--- src/rtl/mode_sequencer.sv ---
// mode_sequencer: command front end for the mode-controlled datapath controller.
// Commands (mode, length, operand) are queued in a small FIFO, then replayed one
// at a time as the exact on/start waveform the controller expects. The block
// follows the controller's regime until it is back in the off state, and then
// reports done. A command is aborted with err if the controller does not enter
// the requested regime.
//
// Optional build macro MODE_SEQ_TIMEOUT_EN: bounds the DRAIN wait to TIMEOUT
// cycles. When the bound expires the command is aborted with err.
// Without the macro, DRAIN waits for regime==0 indefinitely.
//
// on/start/busy/done/x are flops aligned with the state register. err depends
// on the regime input sampled in the same cycle, so it is a decode of the
// current state and input.

module mode_sequencer #(
    parameter int DEPTH   = 4,
    parameter int LEN_W   = 4,
    parameter int TIMEOUT = 32
) (
    input  logic             clk,
    input  logic             rst,
    input  logic             cmd_valid,
    output logic             cmd_ready,
    input  logic [1:0]       cmd_mode,
    input  logic [LEN_W-1:0] cmd_len,
    input  logic [7:0]       cmd_x,
    input  logic [1:0]       regime,
    output logic [1:0]       on,
    output logic             start,
    output logic [7:0]       x,
    output logic             busy,
    output logic             done,
    output logic             err
);

    localparam int AW = $clog2(DEPTH);
    localparam int EW = 10 + LEN_W;
    localparam logic [AW:0]      FULL_CNT = (AW+1)'(DEPTH);
    localparam logic [LEN_W-1:0] LEN_ZERO = {LEN_W{1'b0}};
    localparam logic [LEN_W-1:0] LEN_ONE  = LEN_W'(1);

    localparam logic [1:0] MODE_NOP   = 2'd0;
    localparam logic [1:0] MODE_ENUM  = 2'd1;
    localparam logic [1:0] MODE_COUNT = 2'd2;

    localparam logic [2:0] S_IDLE   = 3'd0;
    localparam logic [2:0] S_ISSUE  = 3'd1;
    localparam logic [2:0] S_CHECK  = 3'd2;
    localparam logic [2:0] S_DELAY  = 3'd3;
    localparam logic [2:0] S_PULSE  = 3'd4;
    localparam logic [2:0] S_HOLD   = 3'd5;
    localparam logic [2:0] S_DRAIN  = 3'd6;
    localparam logic [2:0] S_FINISH = 3'd7;

    // FIFO storage and pointers
    logic [EW-1:0]    mem_q [DEPTH];
    logic [EW-1:0]    mem_d [DEPTH];
    logic [AW-1:0]    wr_ptr_q, wr_ptr_d;
    logic [AW-1:0]    rd_ptr_q, rd_ptr_d;
    logic [AW:0]      count_q, count_d;
    logic [EW-1:0]    head_s;
    logic             full_s, empty_s, push_s, pop_s;

    // Sequencer state and the command being replayed
    logic [2:0]       state_q, state_d;
    logic [1:0]       mode_q, mode_d;
    logic [LEN_W-1:0] len_q, len_d;
    logic [LEN_W-1:0] cnt_q, cnt_d;
    logic [7:0]       x_q, x_d;

    // Output flops
    logic [1:0]       on_q, on_d;
    logic             start_q, start_d;
    logic             busy_q, busy_d;
    logic             done_q, done_d;
    logic             err_s;

`ifdef MODE_SEQ_TIMEOUT_EN
    localparam int TW = $clog2(TIMEOUT) + 1;
    localparam logic [TW-1:0] TMO_LAST = TW'(TIMEOUT - 1);
    logic [TW-1:0]    tmo_q, tmo_d;
`endif

    assign full_s    = (count_q == FULL_CNT);
    assign empty_s   = (count_q == {(AW+1){1'b0}});
    assign cmd_ready = rst & ~full_s;
    assign push_s    = cmd_valid & cmd_ready;
    assign pop_s     = (state_q == S_IDLE) & ~empty_s & (regime == 2'd0);
    assign head_s    = mem_q[rd_ptr_q];

    assign on    = on_q;
    assign start = start_q;
    assign x     = x_q;
    assign busy  = busy_q;
    assign done  = done_q;
    assign err   = err_s & rst;

    // FIFO next-state: write on push, advance read on pop, track occupancy
    always_comb begin
        mem_d    = mem_q;
        wr_ptr_d = wr_ptr_q;
        rd_ptr_d = rd_ptr_q;
        if (push_s) begin
            mem_d[wr_ptr_q] = {cmd_mode, cmd_len, cmd_x};
            wr_ptr_d        = wr_ptr_q + AW'(1);
        end else begin
            wr_ptr_d = wr_ptr_q;
        end
        if (pop_s) begin
            rd_ptr_d = rd_ptr_q + AW'(1);
        end else begin
            rd_ptr_d = rd_ptr_q;
        end
        case ({push_s, pop_s})
            2'b10:   count_d = count_q + (AW+1)'(1);
            2'b01:   count_d = count_q - (AW+1)'(1);
            default: count_d = count_q;
        endcase
    end

    // Sequencer next-state: pop, issue, check, shape start, drain, finish
    always_comb begin
        state_d = state_q;
        mode_d  = mode_q;
        len_d   = len_q;
        x_d     = x_q;
        cnt_d   = cnt_q;
        err_s   = 1'b0;
`ifdef MODE_SEQ_TIMEOUT_EN
        tmo_d   = {TW{1'b0}};
`endif
        case (state_q)
            S_IDLE: begin
                if (pop_s) begin
                    {mode_d, len_d, x_d} = head_s;
                    state_d = (head_s[EW-1 -: 2] == MODE_NOP) ? S_FINISH : S_ISSUE;
                end else begin
                    state_d = S_IDLE;
                end
            end
            S_ISSUE: state_d = S_CHECK;
            S_CHECK: begin
                if (regime != mode_q) begin
                    err_s   = 1'b1;
                    state_d = S_IDLE;
                end else begin
                    case (mode_q)
                        MODE_ENUM: begin
                            if (len_q != LEN_ZERO) begin
                                cnt_d   = len_q;
                                state_d = S_DELAY;
                            end else begin
                                state_d = S_PULSE;
                            end
                        end
                        MODE_COUNT: begin
                            // CHECK already carries the first start cycle
                            if (len_q > LEN_ONE) begin
                                cnt_d   = len_q - LEN_ONE;
                                state_d = S_HOLD;
                            end else begin
                                state_d = S_DRAIN;
                            end
                        end
                        default: state_d = S_DRAIN;
                    endcase
                end
            end
            S_DELAY: begin
                if (cnt_q == LEN_ONE) begin
                    state_d = S_PULSE;
                end else begin
                    cnt_d = cnt_q - LEN_ONE;
                end
            end
            S_PULSE: state_d = S_DRAIN;
            S_HOLD: begin
                if (cnt_q == LEN_ONE) begin
                    state_d = S_DRAIN;
                end else begin
                    cnt_d = cnt_q - LEN_ONE;
                end
            end
            S_DRAIN: begin
                if (regime == 2'd0) begin
                    state_d = S_FINISH;
                end else begin
`ifdef MODE_SEQ_TIMEOUT_EN
                    if (tmo_q == TMO_LAST) begin
                        err_s   = 1'b1;
                        state_d = S_IDLE;
                    end else begin
                        tmo_d = tmo_q + TW'(1);
                    end
`else
                    state_d = S_DRAIN;
`endif
                end
            end
            S_FINISH: state_d = S_IDLE;
            default:  state_d = S_IDLE;
        endcase
    end

    // Output decode of the next state so the output flops line up with the state
    always_comb begin
        on_d    = (state_d == S_ISSUE) ? mode_d : 2'd0;
        start_d = (state_d == S_PULSE) || (state_d == S_HOLD) ||
                  ((state_d == S_CHECK) && (mode_d == MODE_COUNT) && (len_d != LEN_ZERO));
        busy_d  = (state_d != S_IDLE);
        done_d  = (state_d == S_FINISH);
    end

    // State, FIFO and output registers with synchronous active-low reset
    always_ff @(posedge clk) begin
        if (!rst) begin
            for (int i = 0; i < DEPTH; i++) begin
                mem_q[i] <= {EW{1'b0}};
            end
            wr_ptr_q <= {AW{1'b0}};
            rd_ptr_q <= {AW{1'b0}};
            count_q  <= {(AW+1){1'b0}};
            state_q  <= S_IDLE;
            mode_q   <= 2'd0;
            len_q    <= LEN_ZERO;
            cnt_q    <= LEN_ZERO;
            x_q      <= 8'd0;
            on_q     <= 2'd0;
            start_q  <= 1'b0;
            busy_q   <= 1'b0;
            done_q   <= 1'b0;
        end else begin
            mem_q    <= mem_d;
            wr_ptr_q <= wr_ptr_d;
            rd_ptr_q <= rd_ptr_d;
            count_q  <= count_d;
            state_q  <= state_d;
            mode_q   <= mode_d;
            len_q    <= len_d;
            cnt_q    <= cnt_d;
            x_q      <= x_d;
            on_q     <= on_d;
            start_q  <= start_d;
            busy_q   <= busy_d;
            done_q   <= done_d;
        end
    end

`ifdef MODE_SEQ_TIMEOUT_EN
    // DRAIN cycle counter, cleared in every other state
    always_ff @(posedge clk) begin
        if (!rst) begin
            tmo_q <= {TW{1'b0}};
        end else begin
            tmo_q <= tmo_d;
        end
    end
`endif

endmodule

--- config.mk ---
export PLATFORM = ihp-sg13g2
export DESIGN_NAME = mode_sequencer
export DESIGN_NICKNAME = d
export VERILOG_FILES = /design/src/rtl/mode_sequencer.sv
export SDC_FILE = /design/constraint.sdc
export NUM_CORES = 1
export LEC_CHECK = 0
export ABC_AREA = 1
export BUFFER_PORTS_ARGS = -buffer_cell sg13g2_buf_2
export CORE_ASPECT_RATIO = 0.6
export CORE_MARGIN = 25
export CORE_UTILIZATION = 54
export DETAILED_ROUTE_END_ITERATION = 10
export PLACE_DENSITY = 0.78
export SYNTH_ARGS = -nofsm -noshare
export SYNTH_HDL_FRONTEND = slang
export SYNTH_SLANG_ARGS = --single-unit
export TNS_END_PERCENT = 10
--- constraint.sdc ---
create_clock -name clk -period 1.1 [get_ports clk]
set_input_delay 0.22 -clock clk [delete_from_list [all_inputs] [get_ports clk]]
set_output_delay 0.22 -clock clk [all_outputs]
set_load 0.005 [all_outputs]
==> flow_summary.toml <==
[floorplanning]
dieHeight_um = 146
die_w_um = 211
io_pins = 34
die_area_um2 = 30800
core_area_um2 = 15100
start_util_pct = 55.3
rows = 25
nWellTaps = 0

[drt]
via_per_inst = 5.56
dr.pass1.iters = 5
routed-wl-metal3_um = 7510
wl_metal4_um = 637
dr_total_vias = 4414
antenna_left = 0
finalWirelength_um = 17700
wl_metal2_um = 9560
wl_per_cell_um = 22.3
drt_iter0_drc = 409
route.detailed.drc = 0

[finish]
area_delta_synth_final_pct = 34.2
fin_nets = 808
drive_gt1_share_pct = 18.6
post-route-util_pct = 74.2
nFillCells = 645
design_area_um2 = 11200
n_antenna_cell = 0
finalNonFillerCells = 794

[yosys]
yosys-top-cells-area = "dfrbpq_1 52%, a21oi_1 9.2%, o21ai_1 8.3%"
synth-seq-cells = 89
avgSynthCellArea_um2 = 15.1
synth.top_cell.area_share_pct = 52.2
yosysWarningCount = 1
syn-cell-area_um2 = 8360
yosys.area.top_type = "dfrbpq_1"
synth_cells = 552
ys_types = 30
synth_seq_area_share_pct = 52.2

[global_route]
grt_max_degree = 17
grt_pass1_wl_um = 28000
grt_pass1_vias = 4366
grt.overflow.total = 0
grt_usage_pct = 7.76
antenna_found_initial = 0

[timing]
period_share_pct = 112
fmax_mhz = 815
worst_slack_ns = -0.128
max_slew.worst_pin.slew_ns = 0.229
slew_viol_final = 0
finalHoldViolations = 0
setup_viol = 59
drv_fanout = 1
max_slew_margin_pct = 90.9
final.setup.tns_ns = -3.21
fin_crit_ns = 1.23
rsz0062_at_grt = "yes"
skew_ns = 0.0109

[place]
place_inst = 753
io_buffers = 33
gp_congestion = 0.486
hpwl_um = 13200
pre_cts_ws_ns = -0.178
placed_area_um2 = 9980

[setup_path]
crit_arrival_ns = 1.40
critical_path_class = "register to register"
cp_max_fo = 8
cp.required_ns = 1.27
cp-start-kind = "register"
cp-end-kind = "register"

[cts]
cts_tree = "done"
clk_path_buf_depth = 2
cts_root_buf = "buf_8"
numClockSinks = 89
clock_latency_ns = 0.30
cts_buffers = 17
ctsHtreeMaxLevel = 4
path_clk_slew_ns = 0.03

[power_and_ir_drop]
ir_drop_mv = 27.5
leakage_nw = 330
pwr_density_cell_nw_per_um2 = 857

[status]
status = "complete, but fails checks"
violations = "max-fanout violations, negative setup slack"

[min_path]
hold_path_class = "primary input to register"

[flow_run]
cap_viol_max_count = 0
-- per-stage QoR --
stage | total power, mW | hold WS, ns
floorplan | 5.65 | 0.266
global placement | 6.13 | 0.277
detailed placement | 6.20 | 0.283
CTS | 9.53 | 0.109
global route | 9.95 | 0.115
finish | 9.61 | 0.131
-- cells in the final DEF (no fill, tap or decap), types with 9 or more instances in the layout --
cell / Yosys / final
a21oi_1: 85 / 80
buf_1: 11 / 87
buf_16: 0 / 18
buf_2: 14 / 55
buf_8: 4 / 17
dfrbpq_1: 89 / 83
inv_1: 58 / 62
nand2_1: 78 / 71
nand2_2: 5 / 12
nand3_1: 17 / 17
nor2_1: 42 / 33
nor2_2: 4 / 13
nor2b_1: 11 / 9
o21ai_1: 76 / 76
tiehi: 1 / 89
-- flip-flops by register name, indices dropped and copies added, names as in the netlist, 2 cells and up --
| name | flops |
|---|---|
| wr_ptr_q | 2 |
| mem_q | 56 |
| count_q | 3 |
| len_q | 4 |
| cnt_q | 4 |
| mode_q | 2 |
| rd_ptr_q | 2 |
| x | 8 |
| state_q | 3 |
| on | 2 |
-- where the power goes --
part / switching, mW / internal (mW)
logic: 0.848 / 0.708
clock network: 1.02 / 2.19
registers: 0.108 / 4.73
-- worst max-delay path, stage by stage, from the launching register on --
cell and delay, ns:
dfrbpq_1 0.19, nor2_2 0.04, buf_2 0.08, a21oi_2 0.08, nand2_2 0.12, inv_2 0.05
nand3_1 0.16, buf_8 0.14, buf_16 0.08, o21ai_1 0.11, a21oi_1 0.05
-- cells by family (layout without fill, tap and decap cells) --
group	after synthesis	count (layout)	share of synthesized area (%)
simple gates	183	183	17.8
mux	8	8	1.74
other cells	1	89	0.0868
buf+inv	97	251	8.86
flops	89	89	52.2
xor+xnor	4	4	0.695
compound gates	170	170	18.7
-- Yosys cell counts --
cell / instances
nand3b_1: 2
inv_1: 58
and3_1: 1
a21oi_2: 1
a22oi_1: 8
buf_8: 4
tiehi: 1
o21ai_1: 76
nor3_1: 13
nor2_2: 4
xor2_1: 1
nand2b_2: 1
mux2_1: 8
nand3_1: 17
nand4_1: 1
buf_2: 14
nand2_1: 78
inv_2: 2
buf_4: 6
nor2_1: 42
buf_1: 11
nand2b_1: 6
and2_1: 1
a21oi_1: 85
nand2_2: 5
nor3_2: 1
inv_4: 2
dfrbpq_1: 89
xnor2_1: 3
nor2b_1: 11
-- final timing paths --
check             start        end  slack, ns  cells after the start
max reg2reg  count_q[1]  mem_q[45]      -0.13                     10
min reg2reg   mem_q[40]  mem_q[40]       0.29                      2
max          count_q[1]  mem_q[45]      -0.13                     10
min          cmd_len[2]  mem_q[10]       0.13                      3
-- area by class of cell --
cell class | count | area (um2) | area share, %
multi-input cells | 365 | 3380 | 30.1
clock inverters | 7 | 38.1 | 0.340
repair buffers | 165 | 1670 | 14.9
inverters | 62 | 361 | 3.22
clock buffers | 17 | 749 | 6.68
flip-flops and latches | 89 | 4370 | 39.0
tie cells | 89 | 646 | 5.76
-- layer usage --
layer | global-route usage [%] | up-vias | part of all wire (%)
Metal1 | - | 2277 | -
Metal2 | 19.9 | 2004 | 54
Metal3 | 11.9 | 129 | 42
Metal4 | 0.128 | 4 | 3.6
Metal5 | 0 | - | 0.25
-- repair_timing --
action / in CTS / in global routing
gates cloned: 0 / 0
hold buffers: 0 / 0
setup endpoints to repair: 72 / 89
pin swaps: 11 / 14
setup buffers: 10 / 8
gates resized for setup: 33 / 36
hold endpoints to repair: 0 / 0
No activity file was read; power rests on OpenSTA's default activity.
